==> config.mk <==
export PLATFORM = ihp-sg13g2
export DESIGN_NAME = mig_eval_seq
export DESIGN_NICKNAME = d
export VERILOG_FILES = /design/src/rtl/mig_pkg.sv /design/src/rtl/mig_operand_mux.sv /design/src/rtl/mig_eval_seq.sv
export SDC_FILE = /design/constraint.sdc
export NUM_CORES = 1
export LEC_CHECK = 0
export BUFFER_PORTS_ARGS = -buffer_cell sg13g2_buf_4
export CORE_MARGIN = 25
export CORE_UTILIZATION = 58
export DETAILED_ROUTE_END_ITERATION = 12
export MAX_ROUTING_LAYER = Metal4
export PLACE_DENSITY = 0.77
export SLEW_MARGIN = 30
export SYNTH_ARGS = -nofsm -noshare
export SYNTH_HDL_FRONTEND = slang
export SYNTH_SLANG_ARGS = --single-unit
==> constraint.sdc <==
create_clock -name clk -period 2.45 [get_ports clk]
set_input_delay 0.3675 -clock clk [delete_from_list [all_inputs] [get_ports clk]]
set_output_delay 0.3675 -clock clk [all_outputs]
set_load 0.05 [all_outputs]
==> src/rtl/mig_pkg.sv <==
// Shared types, sizes and helpers for the sequential MIG evaluator.
// Pure declarations, no latency.
// No flow control.
package mig_pkg;

    localparam int NUM_IN    = 7;
    localparam int MAX_NODES = 16;
    localparam int SEL_W     = $clog2(1 + NUM_IN + MAX_NODES);
    localparam int IDX_W     = $clog2(MAX_NODES);
    localparam int CNT_W     = $clog2(MAX_NODES + 1);
    localparam int WORD_W    = 3 * (SEL_W + 1);

    localparam logic [SEL_W-1:0] SEL_CONST0 = '0;

    typedef struct packed {
        logic             inv;
        logic [SEL_W-1:0] sel;
    } operand_t;

    // Operand a sits in the MSBs of the program word.
    typedef struct packed {
        operand_t a;
        operand_t b;
        operand_t c;
    } node_word_t;

    typedef enum logic [1:0] {
        IDLE = 2'd0,
        EVAL = 2'd1,
        DONE = 2'd2
    } state_t;

    function automatic logic maj3(input logic a, input logic b, input logic c);
        return (a & b) | (a & c) | (b & c);
    endfunction

    // Node counts above the program depth saturate at the depth.
    function automatic logic [CNT_W-1:0] clamp_count(input logic [CNT_W-1:0] n);
        return (n > CNT_W'(MAX_NODES)) ? CNT_W'(MAX_NODES) : n;
    endfunction

endpackage

==> src/rtl/mig_operand_mux.sv <==
// Decodes one operand selector into a value: constant 0, latched input, or earlier node.
// Combinational, zero latency.
// No flow control; rng_err flags forward/self references and out-of-range selectors.
module mig_operand_mux
    import mig_pkg::*;
(
    input  operand_t               op,
    input  logic [NUM_IN-1:0]      x_lat,
    input  logic [MAX_NODES-1:0]   nodes,
    input  logic [IDX_W-1:0]       idx,
    output logic                   val,
    output logic                   rng_err
);

    logic raw;

    // Selector decode; anything not matched below is a range error and reads 0.
    always_comb begin
        raw     = 1'b0;
        rng_err = 1'b1;
        if (op.sel == SEL_CONST0) begin
            rng_err = 1'b0;
        end
        for (int i = 0; i < NUM_IN; i++) begin
            if (op.sel == SEL_W'(i + 1)) begin
                raw     = x_lat[i];
                rng_err = 1'b0;
            end
        end
        for (int k = 0; k < MAX_NODES; k++) begin
            if ((op.sel == SEL_W'(NUM_IN + 1 + k)) && (k < int'(idx))) begin
                raw     = nodes[k];
                rng_err = 1'b0;
            end
        end
        val = rng_err ? 1'b0 : (raw ^ op.inv);
    end

endmodule

==> src/rtl/mig_eval_seq.sv <==
// Programmable majority-inverter-graph evaluator, one node per clock (optional node_vals port: MIG_NODE_VEC_EN).
// Latency: result valid count+1 cycles after acceptance (1 cycle when count is 0).
// Backpressure: result held in DONE until out_ready; in_ready only in IDLE, writes ignored outside IDLE.
module mig_eval_seq
    import mig_pkg::*;
(
    input  logic                   clk,
    input  logic                   rst_n,
`ifdef MIG_NODE_VEC_EN
    output logic [MAX_NODES-1:0]   node_vals,
`endif
    input  logic                   prog_we,
    input  logic [IDX_W-1:0]       prog_addr,
    input  logic [WORD_W-1:0]      prog_data,
    input  logic                   cfg_we,
    input  logic [CNT_W-1:0]       cfg_nodes,
    input  logic                   cfg_out_inv,
    input  logic                   in_valid,
    output logic                   in_ready,
    input  logic [NUM_IN-1:0]      x,
    output logic                   out_valid,
    input  logic                   out_ready,
    output logic                   out,
    output logic                   err
);

    state_t                 state, state_nxt;
    logic [IDX_W-1:0]       idx;
    logic [CNT_W-1:0]       count;
    logic                   out_inv;
    logic [NUM_IN-1:0]      x_lat;
    logic [MAX_NODES-1:0]   nodes;
    node_word_t             prog_mem [MAX_NODES];
    node_word_t             cur_word;
    logic                   va, vb, vc, ea, eb, ec;
    logic                   node_val, last, accept;
    logic [CNT_W-1:0]       count_eff;
    logic                   inv_eff;

    assign cur_word  = prog_mem[idx];
    assign node_val  = maj3(va, vb, vc);
    assign last      = (CNT_W'(idx) == (count - CNT_W'(1)));
    // A config write in the accepting cycle already governs that job.
    assign count_eff = cfg_we ? clamp_count(cfg_nodes) : count;
    assign inv_eff   = cfg_we ? cfg_out_inv : out_inv;

`ifdef MIG_NODE_VEC_EN
    assign node_vals = nodes;
`endif

    mig_operand_mux u_mux_a (.op(cur_word.a), .x_lat(x_lat), .nodes(nodes), .idx(idx), .val(va), .rng_err(ea));
    mig_operand_mux u_mux_b (.op(cur_word.b), .x_lat(x_lat), .nodes(nodes), .idx(idx), .val(vb), .rng_err(eb));
    mig_operand_mux u_mux_c (.op(cur_word.c), .x_lat(x_lat), .nodes(nodes), .idx(idx), .val(vc), .rng_err(ec));

    // Next-state and handshake outputs.
    always_comb begin
        state_nxt = state;
        in_ready  = 1'b0;
        out_valid = 1'b0;
        accept    = 1'b0;
        case (state)
            IDLE: begin
                in_ready = 1'b1;
                if (in_valid) begin
                    accept    = 1'b1;
                    state_nxt = (count_eff == '0) ? DONE : EVAL;
                end
            end
            EVAL: begin
                if (last) state_nxt = DONE;
            end
            DONE: begin
                out_valid = 1'b1;
                if (out_ready) state_nxt = IDLE;
            end
            default: state_nxt = IDLE;
        endcase
    end

    // State register.
    always_ff @(posedge clk) begin
        if (!rst_n) state <= IDLE;
        else        state <= state_nxt;
    end

    // Program/config storage, input latch and node evaluation.
    always_ff @(posedge clk) begin
        if (!rst_n) begin
            for (int i = 0; i < MAX_NODES; i++) prog_mem[i] <= '0;
            idx     <= '0;
            count   <= '0;
            out_inv <= 1'b0;
            x_lat   <= '0;
            nodes   <= '0;
            out     <= 1'b0;
            err     <= 1'b0;
        end else begin
            if (state == IDLE) begin
                if (prog_we) prog_mem[prog_addr] <= node_word_t'(prog_data);
                if (cfg_we) begin
                    count   <= clamp_count(cfg_nodes);
                    out_inv <= cfg_out_inv;
                end
                if (accept) begin
                    x_lat <= x;
                    idx   <= '0;
                    nodes <= '0;
                    if (count_eff == '0) out <= inv_eff;
                end
            end
            if (state == EVAL) begin
                nodes[idx] <= node_val;
                if (ea | eb | ec) err <= 1'b1;
                if (last) out <= node_val ^ out_inv;
                else      idx <= idx + IDX_W'(1);
            end
        end
    end

endmodule

## Word level (Yosys, flattened, before mapping)

Memory sizes are Yosys's and may differ from the RTL's. A register that Yosys moved wholly into a read port is not among the register bits.
Index checks and enable logic that the tools add are counted.
W data, S select, Z words.

| operators by class | value |
|---|---|
| add/subtract/negate cells | 2 |
| order comparisons | 18 |
| equal/unequal tests | 72 |
| muxes and demuxes | 175 |
| bitwise logic cells | 11 |
| reductions and logical operators | 55 |

Operator list:

| kind | count |
|---|---|
| $mux W1 | 155 |
| $eq A5 B4 Y1 const B | 24 |
| $eq A5 B5 Y1 const B | 21 |
| $mux W16 | 4 |
| $eq A5 B3 Y1 const B | 12 |
| $logic_and A1 B1 Y1 | 46 |
| $eq A5 B2 Y1 const B | 6 |
| $lt A4 B4 Y1 const A | 7 |
| $mux W4 | 6 |
| $logic_not A5 Y1 | 4 |
| $mux W18 | 1 |
| $reduce_or A18 Y1 | 1 |
| $bwmux W16 | 1 |
| $lt A3 B4 Y1 const A | 4 |
| $eq A5 B1 Y1 const B | 3 |
| $mux W5 | 2 |
| $lt A1 B4 Y1 const A | 2 |
| $lt A2 B4 Y1 const A | 2 |
| $mux W2 | 4 |
| $ne A2 B2 Y1 const B | 3 |
| $pmux W2 S3 | 1 |
| $eq A4 B5 Y1 | 1 |
| $gt A5 B5 Y1 const B | 1 |
| $lt A4 B5 Y1 const B | 1 |
| 12 further kinds | 21 |

| word-level totals | value |
|---|---|
| register bits | 37 |
| memory bits (writable) | 288 |
| output and inout bits | 4 |
| memories kept | 1 |

Memory list:

| memory | depth | bits a word | read ports | clocked after Yosys merged registers in | write ports | line | text |
|---|---|---|---|---|---|---|---|
| prog_mem | 16 | 18 | 1 | 1 | 16 | mig_eval_seq.sv:33 | `node_word_t prog_mem [MAX_NODES];` |

## Longest topological paths before layout

Gate-level depths: netlist of the first run.

| logic depth | value |
|---|---|
| word-level depth | 31 |
| gate-level depth with buffers | 19 |
| mapped depth without buffers | 11 |

## By module

Synthesis of the first run repeated with hierarchy kept, for this count alone.

| second synthesis, totals | value |
|---|---|
| cell total of the unflattened synthesis | 1843 |
| area total of the unflattened synthesis | 34825.3 um^2 |

Modules (own cells, without submodules):

| module | instances | cells each | area an instance (um^2) | seq. area each (um^2) |
|---|---|---|---|---|
| mig_eval_seq | 1 | 1501 | 31173.1 | 15921.4 |
| mig_operand_mux | 3 | 114 | 1217.4 | 0.0 |

## Least setup slack after synthesis of the first run

OpenSTA, ideal clock, no wires.

| path | value |
|---|---|
| kind | register -> register |
| from | register idx[0] |
| to | register nodes[0] |
| library setup time | 128 ps |
| arrival | 2084 ps |
| data required time | 2322 ps |
| slack | 238 ps |
| cell stages (with the launch flop) | 19 |
| buffers on the path | 7 |
| path through | dfrbpq_1 buf_8 buf_8 mux4_1 mux2_1 buf_1 buf_2 mux2_1 a21oi_1 o21ai_1 nand4_1 a221oi_1 mux2_1 buf_2 nor3_1 o21ai_1 buf_8 buf_16 o21ai_1 |

| on the way | value |
|---|---|
| cells in the longest elaborated chain, start to end | 24 |
| elaborated cells between the ends (all ways) | 168 |
| those cells by class | order compare: 17; mux: 97; bitwise: 8; reduce/logical: 46 |

RTL lines:

| item | line | text |
|---|---|---|
| from (decl) | mig_eval_seq.sv:28 | `logic [IDX_W-1:0] idx;` |
| from (signal assigned) | mig_eval_seq.sv:115 | `else idx <= idx + IDX_W'(1);` |
| $lt A1 B4 Y1 | mig_operand_mux.sv:31 | `if ((op.sel == SEL_W'(NUM_IN + 1 + k)) && (k < int'(idx))) begin` |
| $logic_and A1 B1 Y1 | mig_operand_mux.sv:31 |  |
| $mux W1 (15 in series) | mig_operand_mux.sv:31 |  |
| $xor A1 B1 Y1 | mig_operand_mux.sv:36 | `val = rng_err ? 1'b0 : (raw ^ op.inv);` |
| $mux W1 | mig_operand_mux.sv:36 |  |
| $and A1 B1 Y1 | mig_pkg.sv:34 | `return (a & b) \| (a & c) \| (b & c);` |
| $or A1 B1 Y1 (2 in series) | mig_pkg.sv:34 |  |
| $bwmux W16 (*) | mig_eval_seq.sv:112 | `nodes[idx] <= node_val;` |
| $mux W16 (*) | mig_eval_seq.sv:111 | `if (state == EVAL) begin` |
| to (signal, indexed assignment) | mig_eval_seq.sv:112 |  |
| to (decl) | mig_eval_seq.sv:32 | `logic [MAX_NODES-1:0] nodes;` |

Mark *: on every way between the ends. The rest lies on a longest branch, timed or not.
A chain may end at the register's enable or synchronous reset.

## Worst setup path in the final report of the first run

| path | value |
|---|---|
| from | register idx[0] |
| to | register nodes[12] |

The elaborated chain is that of the path after synthesis.

==> flow_metrics.env, run 1 <==
export IMPL_cp_common_cell="o21ai_1"
export IMPL_arrival_ps=2720
export IMPL_fin_skew_ps=6.78
export IMPL_min_to="x_lat[4]$_SDFFE_PN0P_"
export IMPL_cp_cell_sequence="buf_8 -> buf_8 -> mux4_1 -> mux2_1 -> a221oi_1 -> buf_2 -> buf_1 -> o21ai_1 -> o21ai_1 -> a22oi_1 -> nand3b_1 -> nor3_2 -> nor3_2 -> o21ai_1 -> buf_4 -> o21ai_1"
export IMPL_cp_end_kind="register"
export IMPL_clkSlewWorstSetupHoldPaths_ps=30
export IMPL_worst_slack_ps=-69.2
export IMPL_grt_pass1_vias=17000
export IMPL_route_vias_total=17700
export IMPL_tap_cells=0
export IMPL_synth_commonest_cells="o21ai_1 (357), dfrbpq_1 (324), nand2_1 (292)"
export IMPL_report_final_slew_viol_count=0
export IMPL_floorplan_die_area_mm2=0.0874
export IMPL_initial_core_util_pct=59.1
export IMPL_cts_sinks=324
export IMPL_die_w_um=296
export IMPL_ys_seq_area_share_pct=45.3
export IMPL_fp_row_count=64
export IMPL_firstDrtPassIters=5
export IMPL_cp_required_ps=2650
export IMPL_leakagePower_nw=1370
export IMPL_slowest_delay_ps=260
export IMPL_port_buffers=44
export IMPL_io_pins=45
export IMPL_maxCapViolations=0
export IMPL_critPathLaunchType="register"
export IMPL_cts_tree="done"
export IMPL_n_fill_cell=2689
export IMPL_drive_above_1_share_pct=8.67
export IMPL_core_area_mm2=0.0592
export IMPL_viasPerCell=6.65
export IMPL_synth_top_area_cell="dfrbpq_1"
export IMPL_worstSetupPathType="register to register"
export IMPL_gp_congestion=0.687
export IMPL_areaGrowthSynthToFinish_pct=18.7
export IMPL_min_delay_path_depth=3
export IMPL_yosys_area_top_type_share_pct=45.3
export IMPL_cts_buffers=50
export IMPL_syn_cell_area_mm2=0.0350
export IMPL_yosysMostFrequentCell="o21ai_1"
export IMPL_clock_latency_ps=330
export IMPL_fin_nets=2699
export IMPL_hp_class="primary input to register"
export IMPL_htreeDepth=3
export IMPL_setup_violations_final=14
export IMPL_hold_violations=0
export IMPL_die_y_um=296
export IMPL_root_buffer="buf_8"
export IMPL_gr_total_overflow=0
export IMPL_r2r_end="nodes[12]$_SDFF_PN0_"
export IMPL_holdWs_ps=220
export IMPL_syn_inst=2073
export IMPL_final_util_pct=70.2
export IMPL_relSlewSlack_pct=83.2
export IMPL_violations="negative setup slack"
export IMPL_ant_nets=0
export IMPL_grt_pass1_wl_um=121000
export IMPL_cp_max_fo=8
export IMPL_fmax_ghz=0.397
export IMPL_min_from="x[4]"
export IMPL_multi_input_area_mm2=0.0161
export IMPL_peakVddDrop_mv=6.09
export IMPL_period_needed_ps=2520
export IMPL_tightest_slew_ps=420
export IMPL_layout_area_seq_mm2=0.0159
export IMPL_drv_fanout=0
export IMPL_fin_crit_sh_pct=103
export IMPL_rsz0062_at_grt="yes"
export IMPL_dpl_hpwl_um=62100
export IMPL_antenna_cells=0
export IMPL_clockBufferDepth=3
export IMPL_grt_usage_pct=16.0
export IMPL_worst_r2r_setup_slack_ps=-70
export IMPL_avgSynthCellArea_um2=16.9
export IMPL_slowest_stage="nor3_2"
export IMPL_power_density_mw_per_mm2=311
export IMPL_yosys_warnings=1
export IMPL_wl_um=80300
export IMPL_reg2reg_from="idx[0]$_SDFF_PN0_"
export IMPL_synth_flop_cell="dfrbpq_1"
export IMPL_route_detailed_drc=0
export IMPL_status="finished with violations"
export IMPL_ys_ff_latch=324
export IMPL_ys_types=41
export IMPL_antenna_found_initial=0
export IMPL_first_iter_violations=1404
export IMPL_wl_per_cell_um=30.1
export IMPL_grt_max_degree=9
export IMPL_reg2reg_depth=16
export IMPL_synth_area_leaders="dfrbpq_1 (45%), mux4_1 (9.6%), o21ai_1 (9.3%)"
[critical path, delay by kind of cell (launching register included)]
kind	cells	cell delay (ps)
simple gates	3	550
mux	2	330
compound gates	6	730
flops	1	200
buf+inv	5	590
[per-stage QoR]
step	worst slack, ps	cell area (µm²)	std cells	power (mW)	TNS (ps)
3_3_place_gp	-32.4	38700	2574	8.19	-393
5_1_grt	-150	41500	2664	13.2	-1940
3_5_place_dp	-124	38700	2574	8.21	-1360
2_1_floorplan	238	37300	2396	8.00	0
6_report	-69.2	41500	2664	12.9	-677
4_1_cts	2.40	41300	2647	12.9	0
[worst max-delay path by stage]
stage / startpoint / depth (start not counted) / slack (ps) / end
after floorplan: idx[0]$_SDFF_PN0_ / 18 / 240 / nodes[0]$_SDFF_PN0_
after global placement: idx[1]$_SDFF_PN0_ / 14 / -30 / nodes[2]$_SDFF_PN0_
after detailed placement: idx[0]$_SDFF_PN0_ / 16 / -120 / nodes[6]$_SDFF_PN0_
after CTS: idx[3]$_SDFF_PN0_ / 14 / 2 / nodes[6]$_SDFF_PN0_
after global routing: idx[0]$_SDFF_PN0_ / 17 / -150 / nodes[12]$_SDFF_PN0_
final: idx[0]$_SDFF_PN0_ / 16 / -70 / nodes[12]$_SDFF_PN0_
[placed cells by master, fill, tap and decap left out, drive strengths merged, types with 18 or more instances in the layout]
cell type	Yosys	routed
nand3	244	244
tiehi	1	324
inv	60	61
and2	27	27
nand4	20	20
dfrbpq	324	324
nor2b	22	22
a21o	18	18
nor2	65	65
mux4	88	88
nand2b	29	29
a22oi	24	24
a21oi	61	61
mux2	67	67
nand2	293	293
buf	252	519
o21ai	357	357
nor3	37	37
[timing repair]
item	4_1_cts	5_1_grt
endpoints found under the setup margin	16	21
gates cloned	0	0
setup buffers	15	18
hold buffers	0	0
resized for setup	18	15
pin swaps	5	16
[cells by family after synthesis]
group,synth area share [%]
AOI/OAI and AO/OA,12.7
xor gates and xnor gates,0.249
buffers and inverters,8.70
DFF,45.3
muxes,13.1
other,0.0207
and+or+nand+nor,19.9
[per-layer routing]
metal	wire, µm	GRT usage [%]	vias to the layer above
Metal1	-	-	8506
Metal3	34000	17.5	916
Metal2	39900	29.1	8299
Metal4	6340	0.827	0
Metal5	0	-	-
[power by group]
part	internal [mW]	total, mW	switching, mW
clock network	3.10	4.72	1.62
registers	7.27	7.32	0.0456
logic	0.407	0.877	0.470
total	10.8	12.9	2.13
[cell type report]
cell class	instances	share of cell area, %
flip-flops and latches	324	38.2
clock buffers	57	5.75
repair buffers	462	10.7
multi-input cells	1436	38.8
inverters	60	0.812
clock inverters	1	0.0262
tie cells	324	5.66
[sequential cells by signal, indices dropped and copies added, names as in the netlist]
name	flops
prog_mem	288
nodes	15
x_lat	7
count	5
idx	4
state	2
err	1
out	1
out_inv	1
(Power assumes the default switching activity.)
==> inputs of run 2 (changes only) <==
--- a/config.mk
+++ b/config.mk
@@ -7,10 +7,10 @@
 export LEC_CHECK = 0
 export BUFFER_PORTS_ARGS = -buffer_cell sg13g2_buf_4
 export CORE_MARGIN = 25
-export CORE_UTILIZATION = 58
+export CORE_UTILIZATION = 55
 export DETAILED_ROUTE_END_ITERATION = 12
 export MAX_ROUTING_LAYER = Metal4
-export PLACE_DENSITY = 0.77
+export PLACE_DENSITY = 0.74
 export SLEW_MARGIN = 30
 export SYNTH_ARGS = -nofsm -noshare
 export SYNTH_HDL_FRONTEND = slang
==> flow_metrics.env, run 2 (synthesized netlist as in run 1, its figures left out) <==
export IMPL_p_int_mw=10.8
export IMPL_route_vias_total=17400
export IMPL_largest_reg_flops=288
export IMPL_fmax_ghz=0.408
export IMPL_grt_pass1_vias=16900
export IMPL_fin_skew_ps=12.9
export IMPL_final_cell_mix="o21ai_1 (357), tiehi (324), dfrbpq_1 (322)"
export IMPL_maxCapViolations=0
export IMPL_relSlewSlack_pct=75.1
export IMPL_pwr_share_clk_pct=36.6
export IMPL_swShare_pct=16.7
export IMPL_cts_tree="done"
export IMPL_tightest_slew_ps=624
export IMPL_cp_max_fo=8
export IMPL_clockBufferDepth=3
export IMPL_cts_hold_buf=0
export IMPL_drive_above_1_share_pct=8.55
export IMPL_wl_um=80100
export IMPL_report_final_slew_viol_count=0
export IMPL_cp_end_kind="register"
export IMPL_endpoint="nodes[2]$_SDFF_PN0_"
export IMPL_cp_required_ps=2650
export IMPL_reg2reg_from="idx[3]$_SDFF_PN0_"
export IMPL_worstSetupPathType="register to register"
export IMPL_place_inst=2556
export IMPL_final_util_pct=66.1
export IMPL_antenna_cells=0
export IMPL_largest_register="prog_mem"
export IMPL_gp_congestion=0.701
export IMPL_antenna_found_initial=0
export IMPL_cts_sinks=324
export IMPL_arrival_ps=2650
export IMPL_reg2reg_depth=16
export IMPL_fp_row_count=66
export IMPL_power_density_mw_per_mm2=312
export IMPL_floorplan_die_area_mm2=0.0914
export IMPL_peakVddDrop_mv=21.5
export IMPL_period_needed_ps=2450
export IMPL_hp_class="primary input to register"
export IMPL_io_pins=45
export IMPL_power_mw=12.9
export IMPL_viasPerCell=6.54
export IMPL_first_iter_violations=1409
export IMPL_port_buffers=44
export IMPL_dpl_hpwl_um=62400
export IMPL_r2r_end="nodes[2]$_SDFF_PN0_"
export IMPL_crit_start="idx[3]$_SDFF_PN0_"
export IMPL_reg_top3="prog_mem x288, nodes x15, x_lat x7"
export IMPL_route_detailed_drc=0
export IMPL_worst_r2r_setup_slack_ps=1
export IMPL_drv_fanout=0
export IMPL_power_switching_mw=2.16
export IMPL_wl_per_cell_um=30.1
export IMPL_critPathLaunchType="register"
export IMPL_pwr_share_comb_pct=6.9
export IMPL_final_common_cell="o21ai_1"
export IMPL_n_fill_cell=2974
export IMPL_hold_violations=0
export IMPL_seq_power_share_pct=56.5
export IMPL_core_area_mm2=0.0627
export IMPL_clkSlewWorstSetupHoldPaths_ps=30
export IMPL_cts_buffers=50
export IMPL_fin_nets=2691
export IMPL_gr_total_overflow=0
export IMPL_htreeDepth=3
export IMPL_areaGrowthSynthToFinish_pct=18.6
export IMPL_setup_violations_final=0
export IMPL_clock_latency_ps=330
export IMPL_firstDrtPassIters=5
export IMPL_leakagePower_nw=1590
export IMPL_ant_nets=0
export IMPL_die_w_um=302
export IMPL_min_delay_path_depth=3
export IMPL_grt_pass1_wl_um=121000
export IMPL_initial_core_util_pct=55.8
export IMPL_die_y_um=302
export IMPL_fin_cells=2656
export IMPL_grt_usage_pct=15.6
export IMPL_fin_crit_sh_pct=100
export IMPL_status="complete, no violations"
export IMPL_rsz0062_at_grt="yes"
export IMPL_tap_cells=0
export IMPL_grt_max_degree=9
export IMPL_root_buffer="buf_8"
export IMPL_multi_input_area_mm2=0.0161
export IMPL_layout_area_seq_mm2=0.0159
[run 2: layer usage]
| metal | up-vias | wire length, µm | global-route usage [%] |
|---|---|---|---|
| Metal5 | - | 0 | - |
| Metal4 | 0 | 5870 | 0.907 |
| Metal3 | 818 | 34100 | 17.1 |
| Metal2 | 8076 | 40100 | 28.4 |
| Metal1 | 8488 | - | - |
[run 2: layout make-up]
class	count	area share (%)
timing repair buffer	454	10.6
multi-input combinational	1436	38.9
inverter	60	0.822
clock buffer	57	5.76
tie	324	5.67
clock inverter	1	0.0262
sequential	324	38.2
[run 2: power groups by stage]
stage          Combinational, mW  Clock (mW)  Sequential, mW
2_1_floorplan              0.647           0            7.35
3_3_place_gp               0.814           0            7.37
3_5_place_dp               0.831           0            7.37
4_1_cts                    0.841        4.73            7.31
5_1_grt                    0.951        4.92            7.32
6_report                   0.890        4.74            7.31
[run 2: how the worst min path moves through the flow]
stage                                             start                       endpoint  slack (ps)
after floorplan                     nodes[9]$_SDFF_PN0_            nodes[9]$_SDFF_PN0_         270
after global routing                               x[1]          x_lat[1]$_SDFFE_PN0P_         190
after detailed placement  prog_mem[3][13]$_SDFFCE_PN0P_  prog_mem[3][13]$_SDFFCE_PN0P_         280
after CTS                                          x[1]          x_lat[1]$_SDFFE_PN0P_         180
after global placement     prog_mem[1][4]$_SDFFCE_PN0P_   prog_mem[1][4]$_SDFFCE_PN0P_         280
final                                              x[1]          x_lat[1]$_SDFFE_PN0P_         210
[run 2: stage by stage]
stage	worst slack, ps	instance area, µm²	TNS [ps]	hold WS [ps]
floorplan	238	37300	0	266
global placement	-62.8	38500	-864	275
detailed placement	-158	38500	-1930	280
CTS	4.64	41000	0	175
global route	-88.3	41500	-1100	185
finish	1.06	41500	0	214
[run 2: what timing repair did]
action / in CTS / in global routing
resized for setup: 15 / 41
setup buffers: 8 / 34
pin swaps: 3 / 26
setup endpoints to repair: 16 / 16
[run 2: worst max-delay path, cell delays in order, from the launching register on]
cell	delay (ps)
dfrbpq_2	270
buf_8	130
buf_8	90
buf_4	120
mux2_1	200
nor2_1	90
or4_1	150
buf_1	110
or2_1	130
a21oi_1	90
o21ai_1	140
and4_1	180
a22oi_1	90
and2_1	100
o21ai_1	180
buf_4	180
o21ai_1	70
==> inputs of run 3 (changes only) <==
--- a/config.mk
+++ b/config.mk
@@ -8,9 +8,10 @@
 export BUFFER_PORTS_ARGS = -buffer_cell sg13g2_buf_4
 export CORE_MARGIN = 25
 export CORE_UTILIZATION = 55
+export CTS_BUF_LIST = sg13g2_buf_2
 export DETAILED_ROUTE_END_ITERATION = 12
 export MAX_ROUTING_LAYER = Metal4
-export PLACE_DENSITY = 0.74
+export PLACE_DENSITY = 0.8
 export SLEW_MARGIN = 30
 export SYNTH_ARGS = -nofsm -noshare
 export SYNTH_HDL_FRONTEND = slang
==> constraint.sdc (replaced) <==
create_clock -name clk -period 2.5 [get_ports clk]
set_input_delay 0.375 -clock clk [delete_from_list [all_inputs] [get_ports clk]]
set_output_delay 0.375 -clock clk [all_outputs]
set_load 0.05 [all_outputs]
==> flow_metrics.env, run 3 (synthesized netlist as in run 1, its figures left out) <==
export IMPL_seq_power_share_pct=69.9
export IMPL_relSlewSlack_pct=75.2
export IMPL_holdWs_ps=74.0
export IMPL_worstSetupPathType="register to register"
export IMPL_critPathLaunchType="register"
export IMPL_route_detailed_drc=0
export IMPL_grt_usage_pct=15.2
export IMPL_wl_per_cell_um=28.7
export IMPL_violations="max-fanout violations"
export IMPL_swShare_pct=18.3
export IMPL_grt_max_degree=17
export IMPL_port_buffers=44
export IMPL_tns_ps=0
export IMPL_rsz0062_at_grt="yes"
export IMPL_cp_required_ps=2880
export IMPL_clockBufferDepth=3
export IMPL_pwr_share_clk_pct=21.4
export IMPL_power_mw=10.2
export IMPL_clock_latency_ps=530
export IMPL_drv_fanout=1
export IMPL_fin_nets=2743
export IMPL_gp_congestion=0.704
export IMPL_fin_cells=2744
export IMPL_cp_max_fo=7
export IMPL_place_inst=2534
export IMPL_first_iter_violations=1423
export IMPL_power_switching_mw=1.86
export IMPL_core_area_mm2=0.0627
export IMPL_tightest_slew_ps=621
export IMPL_fp_row_count=66
export IMPL_pwr_share_comb_pct=8.7
export IMPL_setup_violations_final=0
export IMPL_firstDrtPassIters=5
export IMPL_htreeDepth=4
export IMPL_report_final_slew_viol_count=0
export IMPL_fin_crit_sh_pct=98.7
export IMPL_fin_area_mm2=0.0406
export IMPL_gr_total_overflow=0
export IMPL_multi_input_area_mm2=0.0162
export IMPL_p_int_mw=8.30
export IMPL_maxCapViolations=0
export IMPL_cts_tree="done"
export IMPL_viasPerCell=6.51
export IMPL_dpl_hpwl_um=60800
export IMPL_drive_above_1_share_pct=9.99
export IMPL_root_buffer="buf_2"
export IMPL_dpl_cell_area_mm2=0.0382
export IMPL_largest_reg_flops=288
export IMPL_hold_violations=0
export IMPL_place_ws_ps=-28.8
export IMPL_fmax_ghz=0.405
export IMPL_wl_um=78600
export IMPL_reg_top3="prog_mem x288, nodes x15, x_lat x7"
export IMPL_layout_area_seq_mm2=0.0159
export IMPL_grt_pass1_wl_um=119000
export IMPL_leakagePower_nw=1590
export IMPL_power_density_mw_per_mm2=250
export IMPL_hp_class="primary input to register"
export IMPL_worst_slack_ps=31.3
export IMPL_tap_cells=0
export IMPL_initial_core_util_pct=55.8
export IMPL_io_pins=45
export IMPL_antenna_found_initial=1
export IMPL_ant_nets=0
export IMPL_cts_sinks=324
export IMPL_die_w_um=302
export IMPL_final_util_pct=64.7
export IMPL_n_fill_cell=3110
export IMPL_final_common_cell="o21ai_1"
export IMPL_route_vias_total=17900
export IMPL_arrival_ps=2850
export IMPL_final_cell_mix="o21ai_1 (357), tiehi (324), dfrbpq_1 (322)"
export IMPL_areaGrowthSynthToFinish_pct=16.0
export IMPL_fin_skew_ps=46.0
export IMPL_status="finished with violations"
export IMPL_cts_buffers=94
export IMPL_peakVddDrop_mv=8.72
export IMPL_cp_end_kind="register"
export IMPL_largest_register="prog_mem"
export IMPL_grt_pass1_vias=17200
export IMPL_die_y_um=302
export IMPL_period_needed_ps=2470
export IMPL_clkSlewWorstSetupHoldPaths_ps=60
export IMPL_floorplan_die_area_mm2=0.0914
-- run 3: cell types whose count changed in the layout (fill, tap and decap cells not counted), moves of 6 or more --
cell / previous run / this run
inv_1: 56 / 84
buf_8: 35 / 27
buf_4: 61 / 55
buf_16: 52 / 6
dlygate4sd3_1: 0 / 28
buf_2: 42 / 136
buf_1: 321 / 307
inv_2: 2 / 13
-- run 3: critical path, cell delays in order, from the launching register on --
cell and delay [ps]:
dfrbpq_2 260, buf_16 120, buf_16 80, mux4_1 240
mux4_1 270, nor2b_2 160, and4_1 130, o21ai_1 110
nand4_1 130, a221oi_1 150, mux2_1 230, nor3_2 100
o21ai_1 150, buf_4 140, o21ai_1 90
-- run 3: final timing paths --
path	from	to	slack, ps	cells past startpoint
setup / recovery	idx[3]$_SDFF_PN0_	nodes[2]$_SDFF_PN0_	30	14
hold / removal	prog_data[15]	prog_mem[14][15]$_SDFFCE_PN0P_	70	3
setup reg to reg	idx[3]$_SDFF_PN0_	nodes[2]$_SDFF_PN0_	30	14
hold reg to reg	prog_mem[1][3]$_SDFFCE_PN0P_	prog_mem[1][3]$_SDFFCE_PN0P_	300	2
-- run 3: area by class of cell --
cell class / count / share of cell area [%]
Tie cell: 324 / 5.79
Clock buffer: 97 / 2.17
Clock inverter: 40 / 0.594
Timing Repair Buffer: 462 / 11.7
Antenna cell: 1 / 0.0134
Inverter: 60 / 0.844
Multi-Input combinational cell: 1436 / 39.8
Sequential cell: 324 / 39.1
-- run 3: repair_timing --
| item | in CTS | in global routing |
|---|---|---|
| gates resized for setup | 3 | 59 |
| pin swaps | 2 | 38 |
| endpoints found under the hold margin | 2 | 92 |
| endpoints found under the setup margin | 14 | 16 |
| hold buffers | 2 | 26 |
| setup buffers | 3 | 44 |
-- run 3: per-layer routing --
metal	global-route usage, %	routed length, µm
Metal5	-	0
Metal4	1.17	6440
Metal2	27.2	39100
Metal3	16.8	33100
-- run 3: power groups by stage --
stage | logic (mW) | clock network (mW) | registers (mW)
4_1_cts | 0.814 | 2.13 | 7.11
2_1_floorplan | 0.634 | 0 | 7.20
5_1_grt | 0.942 | 2.39 | 7.10
3_3_place_gp | 0.790 | 0 | 7.22
3_5_place_dp | 0.807 | 0 | 7.22
6_report | 0.879 | 2.17 | 7.11
